<file path="src/rtl/regbank_wr_arbiter.sv">
// Write-port arbiter that owns a bank of reg_32bit registers, with one combinational read port.
// Define REGBANK_RR_EN for round-robin arbitration; fixed lowest-index priority otherwise.

module reg_32bit (
  input  logic        clk,
  input  logic        reset,
  input  logic [31:0] d,
  output logic [31:0] q
);

  always_ff @(posedge clk or negedge reset) begin
    if (!reset) q <= '0;
    else        q <= d;
  end

endmodule

module regbank_wr_arbiter #(
  parameter int NREQ  = 4,
  parameter int NREGS = 8,
  parameter int AW    = 3
) (
  input  logic                 clk,
  input  logic                 reset,
  input  logic [NREQ-1:0]      req,
  input  logic [NREQ*AW-1:0]   wr_addr,
  input  logic [NREQ*32-1:0]   wr_data,
  output logic [NREQ-1:0]      gnt,
  output logic                 busy,
  input  logic [AW-1:0]        rd_addr,
  output logic [31:0]          rd_data
);

  localparam int PW    = $clog2(NREQ);
  localparam int NSLOT = 2 ** AW;

  logic [NREQ-1:0] gnt_reg;
  logic [NREQ-1:0] gnt_next;
  logic [NREQ-1:0] eligible;
  logic            valid_reg;
  logic [AW-1:0]   addr_reg;
  logic [31:0]     data_reg;
  logic [AW-1:0]   addr_acc [NREQ+1];
  logic [31:0]     data_acc [NREQ+1];

  // The requester already holding the grant is masked so it cannot win back-to-back.
  assign eligible = req & ~gnt_reg;

`ifdef REGBANK_RR_EN
  logic [PW-1:0]     ptr_reg;
  logic [PW-1:0]     ptr_next;
  logic [PW-1:0]     ptr_acc [NREQ+1];
  logic [2*NREQ-1:0] elig_dbl;
  logic [2*NREQ-1:0] unrot_dbl;
  logic [NREQ-1:0]   rot;
  logic [NREQ-1:0]   pick;

  // Rotate so ptr sits at bit 0, isolate the lowest set bit, rotate back.
  always_comb begin
    elig_dbl  = {eligible, eligible} >> ptr_reg;
    rot       = elig_dbl[NREQ-1:0];
    pick      = rot & (~rot + NREQ'(1));
    unrot_dbl = {pick, pick} << ptr_reg;
    gnt_next  = unrot_dbl[2*NREQ-1:NREQ];
  end

  assign ptr_acc[0] = '0;
  for (genvar gi = 0; gi < NREQ; gi++) begin : g_ptr
    assign ptr_acc[gi+1] = ptr_acc[gi] | (gnt_next[gi] ? PW'((gi + 1) % NREQ) : '0);
  end

  assign ptr_next = (|gnt_next) ? ptr_acc[NREQ] : ptr_reg;

  always_ff @(posedge clk or negedge reset) begin
    if (!reset) ptr_reg <= '0;
    else        ptr_reg <= ptr_next;
  end
`else
  assign gnt_next = eligible & (~eligible + NREQ'(1));
`endif

  // One-hot grant drives an AND-OR mux for the winner's address and data.
  assign addr_acc[0] = '0;
  assign data_acc[0] = '0;
  for (genvar gi = 0; gi < NREQ; gi++) begin : g_sel
    assign addr_acc[gi+1] = addr_acc[gi] | ({AW{gnt_next[gi]}} & wr_addr[gi*AW +: AW]);
    assign data_acc[gi+1] = data_acc[gi] | ({32{gnt_next[gi]}} & wr_data[gi*32 +: 32]);
  end

  always_ff @(posedge clk or negedge reset) begin
    if (!reset) begin
      gnt_reg   <= '0;
      valid_reg <= 1'b0;
      addr_reg  <= '0;
      data_reg  <= '0;
    end else begin
      gnt_reg   <= gnt_next;
      valid_reg <= |gnt_next;
      addr_reg  <= addr_acc[NREQ];
      data_reg  <= data_acc[NREQ];
    end
  end

  assign gnt  = gnt_reg;
  assign busy = valid_reg;

  logic [31:0] bank_q  [NREGS];
  logic [31:0] bank_rd [NSLOT];

  for (genvar gi = 0; gi < NREGS; gi++) begin : g_bank
    logic we;
    assign we = valid_reg && (addr_reg == AW'(gi));
    reg_32bit u_reg (
      .clk   (clk),
      .reset (reset),
      .d     (we ? data_reg : bank_q[gi]),
      .q     (bank_q[gi])
    );
  end

  // Addresses beyond the bank read as zero; writes to them match no register.
  for (genvar gi = 0; gi < NSLOT; gi++) begin : g_rd
    if (gi < NREGS) begin : g_real
      assign bank_rd[gi] = bank_q[gi];
    end else begin : g_empty
      assign bank_rd[gi] = '0;
    end
  end

  assign rd_data = bank_rd[rd_addr];

endmodule
</file>
<file path="config.mk">
export PLATFORM = ihp-sg13g2
export DESIGN_NAME = regbank_wr_arbiter
export DESIGN_NICKNAME = d
export VERILOG_FILES = /design/src/rtl/regbank_wr_arbiter.sv
export SDC_FILE = /design/constraint.sdc
export NUM_CORES = 1
export LEC_CHECK = 0
export BUFFER_PORTS_ARGS = -buffer_cell sg13g2_buf_2
export CAP_MARGIN = 15
export CORE_MARGIN = 30
export CORE_UTILIZATION = 40
export DETAILED_ROUTE_END_ITERATION = 7
export SYNTH_ARGS = -nofsm -noshare
export SYNTH_HDL_FRONTEND = slang
export SYNTH_HIERARCHICAL = 1
export SYNTH_SLANG_ARGS = --single-unit
</file>
<file path="constraint.sdc">
create_clock -name clk -period 1.15 [get_ports clk]
set_input_delay 0.1725 -clock clk [delete_from_list [all_inputs] [get_ports clk]]
set_output_delay 0.1725 -clock clk [all_outputs]
set_load 0.01 [all_outputs]
</file>
==> results.sh, run 1 <==
export IMPL_outcome="complete, no violations"
export IMPL_post_drt_wl_per_cell_um=39.83
export IMPL_multi_input_area_mm2=0.009154
export IMPL_cp_arrival_ns=0.94
export IMPL_layout_drive_gt1_share_pct=31.92
export IMPL_worstRegToRegCells=5
export IMPL_clkSinkCount=296
export IMPL_final_net_count=1398
export IMPL_syn_area_per_cell_um2=27.73
export IMPL_required_ns=0.98
export IMPL_cp_end_kind="primary output"
export IMPL_netlist_area_mm2=0.02510
export IMPL_power_leakage_nw=2293
export IMPL_port_buffers=185
export IMPL_setup_worst_path_start_class="register"
export IMPL_fillers=3301
export IMPL_tapCellCount=0
export IMPL_dpl_hpwl_mm=38.21
export IMPL_synth_common_cells="dfrbpq_1 (296), mux2_1 (286), nand2_1 (72), mux4_1 (64), buf_2 (40)"
export IMPL_whs_ns=0.05124
export IMPL_synthToLayoutAreaGrowth_pct=19.65
export IMPL_drv_fanout=0
export IMPL_ys_types=23
export IMPL_peakVddDrop_mv=14.17
export IMPL_final_seq_area_mm2=0.01458
export IMPL_fin_worst_skew_ns=0.008936
export IMPL_routed_via_density=6.644
export IMPL_critPathMaxFanout=2
export IMPL_ant_nets=0
export IMPL_drt_total_wl_mm=49.79
export IMPL_vias=8305
export IMPL_min_delay_path_class="primary input to register"
export IMPL_fp_dieW_um=310.5
export IMPL_dp_cells=1176
export IMPL_ctsHoldBuffers=0
export IMPL_synth_most_common_cell="dfrbpq_1"
export IMPL_min_delay_path_depth=3
export IMPL_rsz0062_at_grt="true"
export IMPL_synth_warnings=11
export IMPL_critPathKind="register to primary output"
export IMPL_start_util_pct=40.23
export IMPL_timing_final_crit_share_pct=96.45
export IMPL_grt_pass1_wl_mm=73.39
export IMPL_root_buffer="buf_8"
export IMPL_synthFlopType="dfrbpq_1"
export IMPL_grt_start_max_net_pins=9
export IMPL_firstDrtPassIters=4
export IMPL_numCtsBuffers=46
export IMPL_grtUsageTotal_pct=6.637
export IMPL_coreArea_mm2=0.06239
export IMPL_clock_path_buffers=3
export IMPL_synth_largest_area_cell="dfrbpq_1"
export IMPL_antenna_found_initial=0
export IMPL_die_height_um=310.5
export IMPL_cellPowerDensity_mw_per_mm2=1221
export IMPL_synthCells=905
export IMPL_maxCapViolCount=0
export IMPL_fin_crit_ns=1.109
export IMPL_pin_count=186
export IMPL_yosys_top_cells_area="dfrbpq_1 (58%), mux2_1 (21%), mux4_1 (9.7%)"
export IMPL_slew_headroom_pct=88.84
export IMPL_htreeDepth=3
export IMPL_yosysSeqAreaShare_pct=57.78
export IMPL_ys_ff_latch=296
export IMPL_dieArea_mm2=0.09640
export IMPL_final_instance_count_excl_fill=1250
export IMPL_grt_pass1_vias=9314
export IMPL_setup_violations=0
export IMPL_cts_tree="built"
export IMPL_clk_latency_ns=0.30
export IMPL_place_congestion=0.5391
export IMPL_syn_nets=1054
export IMPL_maxSlewViolCount=0
export IMPL_finalHoldViolCount=0
export IMPL_tns_ns=0
export IMPL_remaining_drc_errors=0
export IMPL_synth_top_area_share_pct=57.78
export IMPL_fmax_mhz=901.6
export IMPL_drtIter0Drc=342
export IMPL_overflow=0
export IMPL_antenna_cells=0
export IMPL_rows=66
export IMPL_largest_register_ffs=256
export IMPL_worst_pin_slew_ns=0.2797
export IMPL_clk_pin_slew_ns=0.03
==> power by group <==
part,switching (W),internal (W),total (W)
combinational,0.00198,0.00441,0.00639
clock,0.00293,0.00561,0.00854
sequential,0.00164,0.0201,0.0217
==> final cells by class <==
class                      count  share of cell area (%)
inverter                       1                 0.01813
clock buffer                  49                   6.749
multi-input combinational    515                   30.48
timing repair buffer         389                   14.20
sequential                   296                   48.55
==> path summary, 6_finish.rpt <==
check	start	endpoint	slack, ns
worst min register to register	g_bank[3].u_reg/q[19]$_DFF_PN0_	g_bank[3].u_reg/q[19]$_DFF_PN0_	0.31
worst max register to register	addr_reg[2]$_DFF_PN0_	g_bank[2].u_reg/q[9]$_DFF_PN0_	0.10
min in group asynchronous	reset	g_bank[6].u_reg/q[29]$_DFF_PN0_	0.26
max in group asynchronous	reset	g_bank[4].u_reg/q[7]$_DFF_PN0_	0.31
worst max-delay path	g_bank[1].u_reg/q[28]$_DFF_PN0_	rd_data[28]	0.04
worst min-delay path	wr_data[66]	data_reg[2]$_DFF_PN0_	0.05
==> kinds of logic after synthesis <==
kind of cell	count (synthesis)	share of synthesized area (%)
mux	352	30.55
simple gates	128	4.374
buf+inv	94	5.777
compound gates	35	1.513
flops	296	57.78
==> critical path, stage by stage (launching register included) <==
cell	delay, ns
dfrbpq_2	0.18
mux4_1	0.18
mux2_2	0.17
buf_8	0.09
==> metrics by stage <==
| step | utilization (%) | power [W] | worst slack (ns) | instance area [um2] |
|---|---|---|---|---|
| after CTS | 47.67 | 0.03652 | -0.005174 | 29740 |
| after floorplan | - | 0.02566 | 0.1895 | 25100 |
| final | 48.13 | 0.03666 | 0.04081 | 30030 |
| after global placement | 44.28 | 0.02776 | -0.01481 | 27630 |
| after detailed placement | 44.29 | 0.02787 | -0.04311 | 27630 |
| after global routing | 48.13 | 0.03801 | -0.04541 | 30030 |
==> placed cells by master (no fill, tap or decap), types with 2 or more instances in the layout <==
cell type	Yosys	layout
nor2b_2	3	3
a22oi_1	35	35
nand2_1	72	72
buf_16	3	41
nor2_2	5	5
nand2b_1	2	2
buf_8	29	64
buf_1	6	103
mux4_1	64	64
buf_4	15	16
mux2_1	286	282
dfrbpq_1	296	253
nand3_1	35	35
nor4_2	2	2
nand2b_2	4	4
dfrbpq_2	0	43
buf_2	40	214
mux2_2	2	6
==> per-layer routing <==
metal / part of all wire, % / vias up / routed length (um) / track usage [%]
Metal2: 55 / 3867 / 27290 / 16.46
Metal3: 43 / 119 / 21480 / 10.47
Metal4: 2.0 / 0 / 1016 / 0.2495
Metal5: 0 / - / 0 / 0
Metal1: - / 4319 / - / -
==> repair_timing <==
action                                  CTS  global route
setup buffers                             5            20
resized for setup                         9            47
endpoints found under the setup margin   16            21
gates cloned                              0             0
No activity file was read; power rests on OpenSTA's default activity.
==> inputs of run 2 (changes only) <==
Settings changed: PLACE_DENSITY from default to 0.59.
==> run 2 against run 1 <==
  * Utilization about the same
  * Cell count fell by 2.3%
  * Clock power hardly changed
  * Global-route usage barely moved
  * Routed wire length up 0.47%
  * Hold slack improved by 0.0034 ns
  * Flip-flop and latch count stayed put
  * Combinational power is 2% lower
==> results.sh, run 2 (synthesis gave the netlist of run 1 again) <==
export IMPL_place_congestion=0.5401
export IMPL_peakVddDrop_mv=17.40
export IMPL_routed_via_density=6.655
export IMPL_largest_register_ffs=256
export IMPL_critPathKind="primary input to primary output"
export IMPL_cp_arrival_ns=0.94
export IMPL_pin_count=186
export IMPL_hold_start="wr_data[69]"
export IMPL_critPathMaxStageDelay_ns=0.22
export IMPL_min_delay_path_class="primary input to register"
export IMPL_critPathTopFamily="multiplexers"
export IMPL_grt_pass1_wl_mm=73.48
export IMPL_cp_cell_sequence="buf_4 -> buf_8 -> buf_16 -> mux4_1 -> mux2_2 -> buf_8"
export IMPL_cp_num_cells=6
export IMPL_fillers=3311
export IMPL_maxCapViolCount=0
export IMPL_slowest_stage="mux4_1"
export IMPL_vias=8126
export IMPL_dieArea_mm2=0.09640
export IMPL_numCtsBuffers=46
export IMPL_firstDrtPassIters=4
export IMPL_critPathBufInv=4
export IMPL_cts_tree="built"
export IMPL_critPathMaxFanout=6
export IMPL_antenna_cells=0
export IMPL_worst_pin_slew_ns=0.2752
export IMPL_clkSinkCount=296
export IMPL_grtUsageTotal_pct=6.685
export IMPL_fin_crit_ns=1.117
export IMPL_r2r_start="addr_reg[2]$_DFF_PN0_"
export IMPL_fp_dieW_um=310.5
export IMPL_postLayoutCellArea_mm2=0.03006
export IMPL_grt_start_max_net_pins=9
export IMPL_drv_fanout=0
export IMPL_startpoint="rd_addr[2]"
export IMPL_synthToLayoutAreaGrowth_pct=19.77
export IMPL_timing_final_crit_share_pct=97.17
export IMPL_p_clk_share_pct=23.4
export IMPL_worstRegToRegCells=4
export IMPL_remaining_drc_errors=0
export IMPL_placed_area_mm2=0.02777
export IMPL_final_net_count=1369
export IMPL_multi_input_area_mm2=0.009152
export IMPL_p_seq_share_pct=59.5
export IMPL_metal2_length_mm=27.07
export IMPL_layout_drive_gt1_share_pct=33.01
export IMPL_die_height_um=310.5
export IMPL_htreeDepth=3
export IMPL_drt_total_wl_mm=50.02
export IMPL_min_delay_path_depth=3
export IMPL_outcome="complete, no violations"
export IMPL_setup_violations=0
export IMPL_crit_top_cell="buf_8"
export IMPL_port_buffers=185
export IMPL_maxSlewViolCount=0
export IMPL_tapCellCount=0
export IMPL_p_switching_w=0.006547
export IMPL_drtIter0Drc=262
export IMPL_required_ns=0.98
export IMPL_root_buffer="buf_8"
export IMPL_clock_path_buffers=3
export IMPL_power_total_w=0.03655
export IMPL_r2r_setup_slack_ns=0.10
export IMPL_dpl_hpwl_mm=38.28
export IMPL_switching_share_pct=17.91
export IMPL_power_leakage_nw=2298
export IMPL_fin_worst_skew_ns=0.006418
export IMPL_clk_latency_ns=0.30
export IMPL_post_drt_wl_per_cell_um=40.97
export IMPL_cp_end_kind="primary output"
export IMPL_dr_wl_metal3_mm=22.47
export IMPL_slew_headroom_pct=89.02
export IMPL_antenna_found_initial=0
export IMPL_rsz0062_at_grt="true"
export IMPL_rows=66
export IMPL_cellPowerDensity_mw_per_mm2=1216
export IMPL_finalHoldViolCount=0
export IMPL_layout_common_cells="mux2_1 (283), dfrbpq_1 (264), buf_2 (222)"
export IMPL_setup_worst_path_start_class="primary input"
export IMPL_metal4_wirelength_um=488
export IMPL_coreArea_mm2=0.06239
export IMPL_start_util_pct=40.23
export IMPL_fmax_mhz=894.9
export IMPL_grt_pass1_vias=9234
export IMPL_clk_pin_slew_ns=0.03
export IMPL_ant_nets=0
export IMPL_final_seq_area_mm2=0.01456
export IMPL_final_common_cell="mux2_1"
export IMPL_comb_power_share_pct=17.1
export IMPL_p_int_w=0.03000
export IMPL_overflow=0
-- run 2: cell count changes in the layout (fill, tap and decap cells not counted) --
cell | previous run | this run
dfrbpq_2 | 43 | 32
mux2_2 | 6 | 5
buf_16 | 41 | 48
buf_4 | 16 | 20
dfrbpq_1 | 253 | 264
mux2_1 | 282 | 283
buf_2 | 214 | 222
buf_8 | 64 | 61
buf_1 | 103 | 58
-- run 2: worst min-delay path, delay by kind of cell --
| family | cells | cell delay [ns] |
|---|---|---|
| simple gates | 2 | 0.09 |
| buf+inv | 1 | 0.06 |
-- run 2: worst paths after layout --
kind                                                   end
setup / recovery                                rd_data[0]
hold / removal                       data_reg[5]$_DFF_PN0_
setup reg to reg           g_bank[3].u_reg/q[11]$_DFF_PN0_
hold reg to reg             g_bank[4].u_reg/q[0]$_DFF_PN0_
max in group asynchronous  g_bank[0].u_reg/q[18]$_DFF_PN0_
min in group asynchronous  g_bank[6].u_reg/q[17]$_DFF_PN0_
-- run 2: power by group through the flow --
stage | Clock (W) | Sequential, W | Combinational [W]
after CTS | 0.00863 | 0.0217 | 0.00618
after global routing | 0.00896 | 0.0221 | 0.00681
after floorplan | 0 | 0.0209 | 0.00471
after global placement | 0 | 0.0218 | 0.00606
final | 0.00854 | 0.0217 | 0.00627
after detailed placement | 0 | 0.0218 | 0.00612
-- run 2: metrics by stage --
stage | instances | worst slack [ns] | TNS (ns) | util, % | hold slack (ns)
floorplan | 905 | 0.1895 | 0 | - | 0.2695
global placement | 1164 | -0.02144 | -0.02216 | 44.52 | 0.3079
detailed placement | 1164 | -0.03049 | -0.03907 | 44.52 | 0.3095
CTS | 1215 | -0.01128 | -0.01675 | 47.85 | 0.01517
global route | 1221 | -0.03689 | -0.2447 | 48.18 | 0.01715
finish | 1221 | 0.03259 | 0 | 48.18 | 0.05464
-- run 2: layout make-up --
| cell class | count | area share, % |
|---|---|---|
| sequential | 296 | 48.44 |
| multi-input combinational | 515 | 30.45 |
| timing repair buffer | 360 | 14.35 |
| clock buffer | 49 | 6.743 |
| inverter | 1 | 0.01811 |
-- run 2: what timing repair did --
action,in CTS,in global routing
resized for setup,6,40
hold endpoints to repair,0,0
setup buffers,2,6
pin swaps,0,0
setup endpoints to repair,7,23
hold buffers,0,0
-- run 2: metal layers --
layer	vias to the layer above	part of all wire (%)	global-route usage, %
Metal4	0	0.98	0.03502
Metal1	4240	-	-
Metal5	-	0	0
Metal3	72	45	11.04
Metal2	3814	54	16.17
==> inputs of run 3 (changes only) <==
Settings changed: CELL_PAD_IN_SITES_DETAIL_PLACEMENT from default to 1, CELL_PAD_IN_SITES_GLOBAL_PLACEMENT from default to 1, PLACE_DENSITY 0.59 to 0.67.
==> run 3 against run 2 <==
  * Hold slack lost 0.0076 ns
  * Routed wire length rose by 5.9%
  * Clock power up 0.7%
  * Critical path type is now register to primary output
  * Largest cell class unchanged
==> results.sh, run 3 (synthesis gave the netlist of run 1 again) <==
export IMPL_layout_drive_gt1_share_pct=34.20
export IMPL_grt_pass1_wl_mm=77.54
export IMPL_outcome="complete, no violations"
export IMPL_fp_dieW_um=310.5
export IMPL_die_height_um=310.5
export IMPL_dieArea_mm2=0.09640
export IMPL_synthToLayoutAreaGrowth_pct=19.71
export IMPL_tns_ns=0
export IMPL_worst_pin_slew_ns=0.2508
export IMPL_final_common_cell="mux2_1"
export IMPL_dpl_hpwl_mm=40.02
export IMPL_root_buffer="buf_8"
export IMPL_largest_register_ffs=256
export IMPL_required_ns=0.98
export IMPL_grt_start_max_net_pins=9
export IMPL_drv_fanout=0
export IMPL_htreeDepth=3
export IMPL_maxSlewViolCount=0
export IMPL_port_buffers=185
export IMPL_start_util_pct=40.23
export IMPL_peakVddDrop_mv=10.60
export IMPL_antenna_cells=0
export IMPL_place_congestion=0.5470
export IMPL_ctsHoldBuffers=0
export IMPL_remaining_drc_errors=0
export IMPL_final_net_count=1385
export IMPL_power_leakage_nw=2193
export IMPL_cellPowerDensity_mw_per_mm2=1228
export IMPL_grtUsageTotal_pct=7.012
export IMPL_vias=8284
export IMPL_finalCoreUtilization_pct=48.16
export IMPL_clk_latency_ns=0.31
export IMPL_drtIter0Drc=274
export IMPL_clk_pin_slew_ns=0.03
export IMPL_r2r_setup_slack_ns=0.08
export IMPL_fin_crit_ns=1.139
export IMPL_firstDrtPassIters=6
export IMPL_ant_nets=0
export IMPL_antenna_found_initial=0
export IMPL_post_drt_wl_per_cell_um=42.83
export IMPL_startpoint="g_bank[5].u_reg/q[28]$_DFF_PN0_"
export IMPL_drt_total_wl_mm=52.98
export IMPL_r2r_start="addr_reg[2]$_DFF_PN0_"
export IMPL_critPathKind="register to primary output"
export IMPL_maxCapViolCount=0
export IMPL_timing_final_crit_share_pct=99.00
export IMPL_grt_pass1_vias=9474
export IMPL_endpoint="rd_data[28]"
export IMPL_cts_tree="built"
export IMPL_routed_via_density=6.697
export IMPL_cp_arrival_ns=0.97
export IMPL_numCtsBuffers=46
export IMPL_critPathMaxFanout=2
export IMPL_fmax_mhz=878.3
export IMPL_setup_violations=0
export IMPL_fin_worst_skew_ns=0.009343
export IMPL_tapCellCount=0
export IMPL_rsz0062_at_grt="true"
export IMPL_cp_end_kind="primary output"
export IMPL_finalHoldViolCount=0
export IMPL_clkSinkCount=296
export IMPL_layout_common_cells="mux2_1 (282), dfrbpq_1 (248), buf_2 (225)"
export IMPL_coreArea_mm2=0.06239
export IMPL_setup_worst_path_start_class="register"
export IMPL_min_delay_path_class="primary input to register"
export IMPL_rows=66
export IMPL_overflow=0
export IMPL_slew_headroom_pct=90.00
export IMPL_r2r_end="g_bank[0].u_reg/q[1]$_DFF_PN0_"
export IMPL_clock_path_buffers=3
export IMPL_pin_count=186
export IMPL_worstRegToRegCells=4
==> run 3: cell count changes in the layout (fill, tap and decap cells not counted), sizes merged <==
cell,change
buf,+16
==> run 3: critical path, cell delays in order, from the launching register on <==
cell	delay [ns]
dfrbpq_1	0.18
mux4_1	0.21
mux2_2	0.18
buf_8	0.09
==> run 3: through the flow <==
step                      setup slack (ns)  power (W)  cells  area (um2)  hold slack (ns)
after global placement          -0.0004666    0.02776   1158       27540           0.3083
after floorplan                     0.1895    0.02566    905       25100           0.2695
after CTS                         -0.04026    0.03673   1216       29710          0.01057
after detailed placement          -0.01177    0.02793   1159       27550           0.3102
final                              0.01145    0.03690   1237       30040          0.04705
after global routing              -0.08184    0.03823   1237       30040         0.006645
==> run 3: worst min path at each step <==
stage               slack, ns  depth (start not counted)                               to                            start
floorplan                0.27                          0            addr_reg[0]$_DFF_PN0_                            reset
global placement         0.31                          1  g_bank[3].u_reg/q[29]$_DFF_PN0_  g_bank[3].u_reg/q[29]$_DFF_PN0_
detailed placement       0.31                          1  g_bank[0].u_reg/q[25]$_DFF_PN0_  g_bank[0].u_reg/q[25]$_DFF_PN0_
CTS                      0.01                          3           data_reg[18]$_DFF_PN0_                      wr_data[82]
global route            0.007                          3           data_reg[10]$_DFF_PN0_                      wr_data[74]
finish                   0.05                          3           data_reg[16]$_DFF_PN0_                      wr_data[80]
==> run 3: timing repair <==
action	in CTS	in global routing
setup buffers	8	21
endpoints found under the setup margin	19	34
resized for setup	14	55
==> run 3: layer usage <==
layer   global-route usage [%]  vias up  wire [um]
Metal5                       0        -          0
Metal4                       0        0        611
Metal3                   11.14       65      22910
Metal2                   17.55     3930      29460
Metal1                       -     4289          -
==> run 3: cell type report <==
type                       count  area (um2)
clock buffer                  49        2027
fill                        3646       32350
inverter                       1       5.443
multi-input combinational    515        9155
sequential                   296       14590
timing repair buffer         376        4269
==> run 3: power breakdown <==
part / total, W / switching [W] / internal (W)
combinational: 0.00653 / 0.00208 / 0.00445
sequential: 0.0218 / 0.00167 / 0.0201
clock: 0.00860 / 0.00298 / 0.00561
total: 0.0369 / 0.00674 / 0.0302
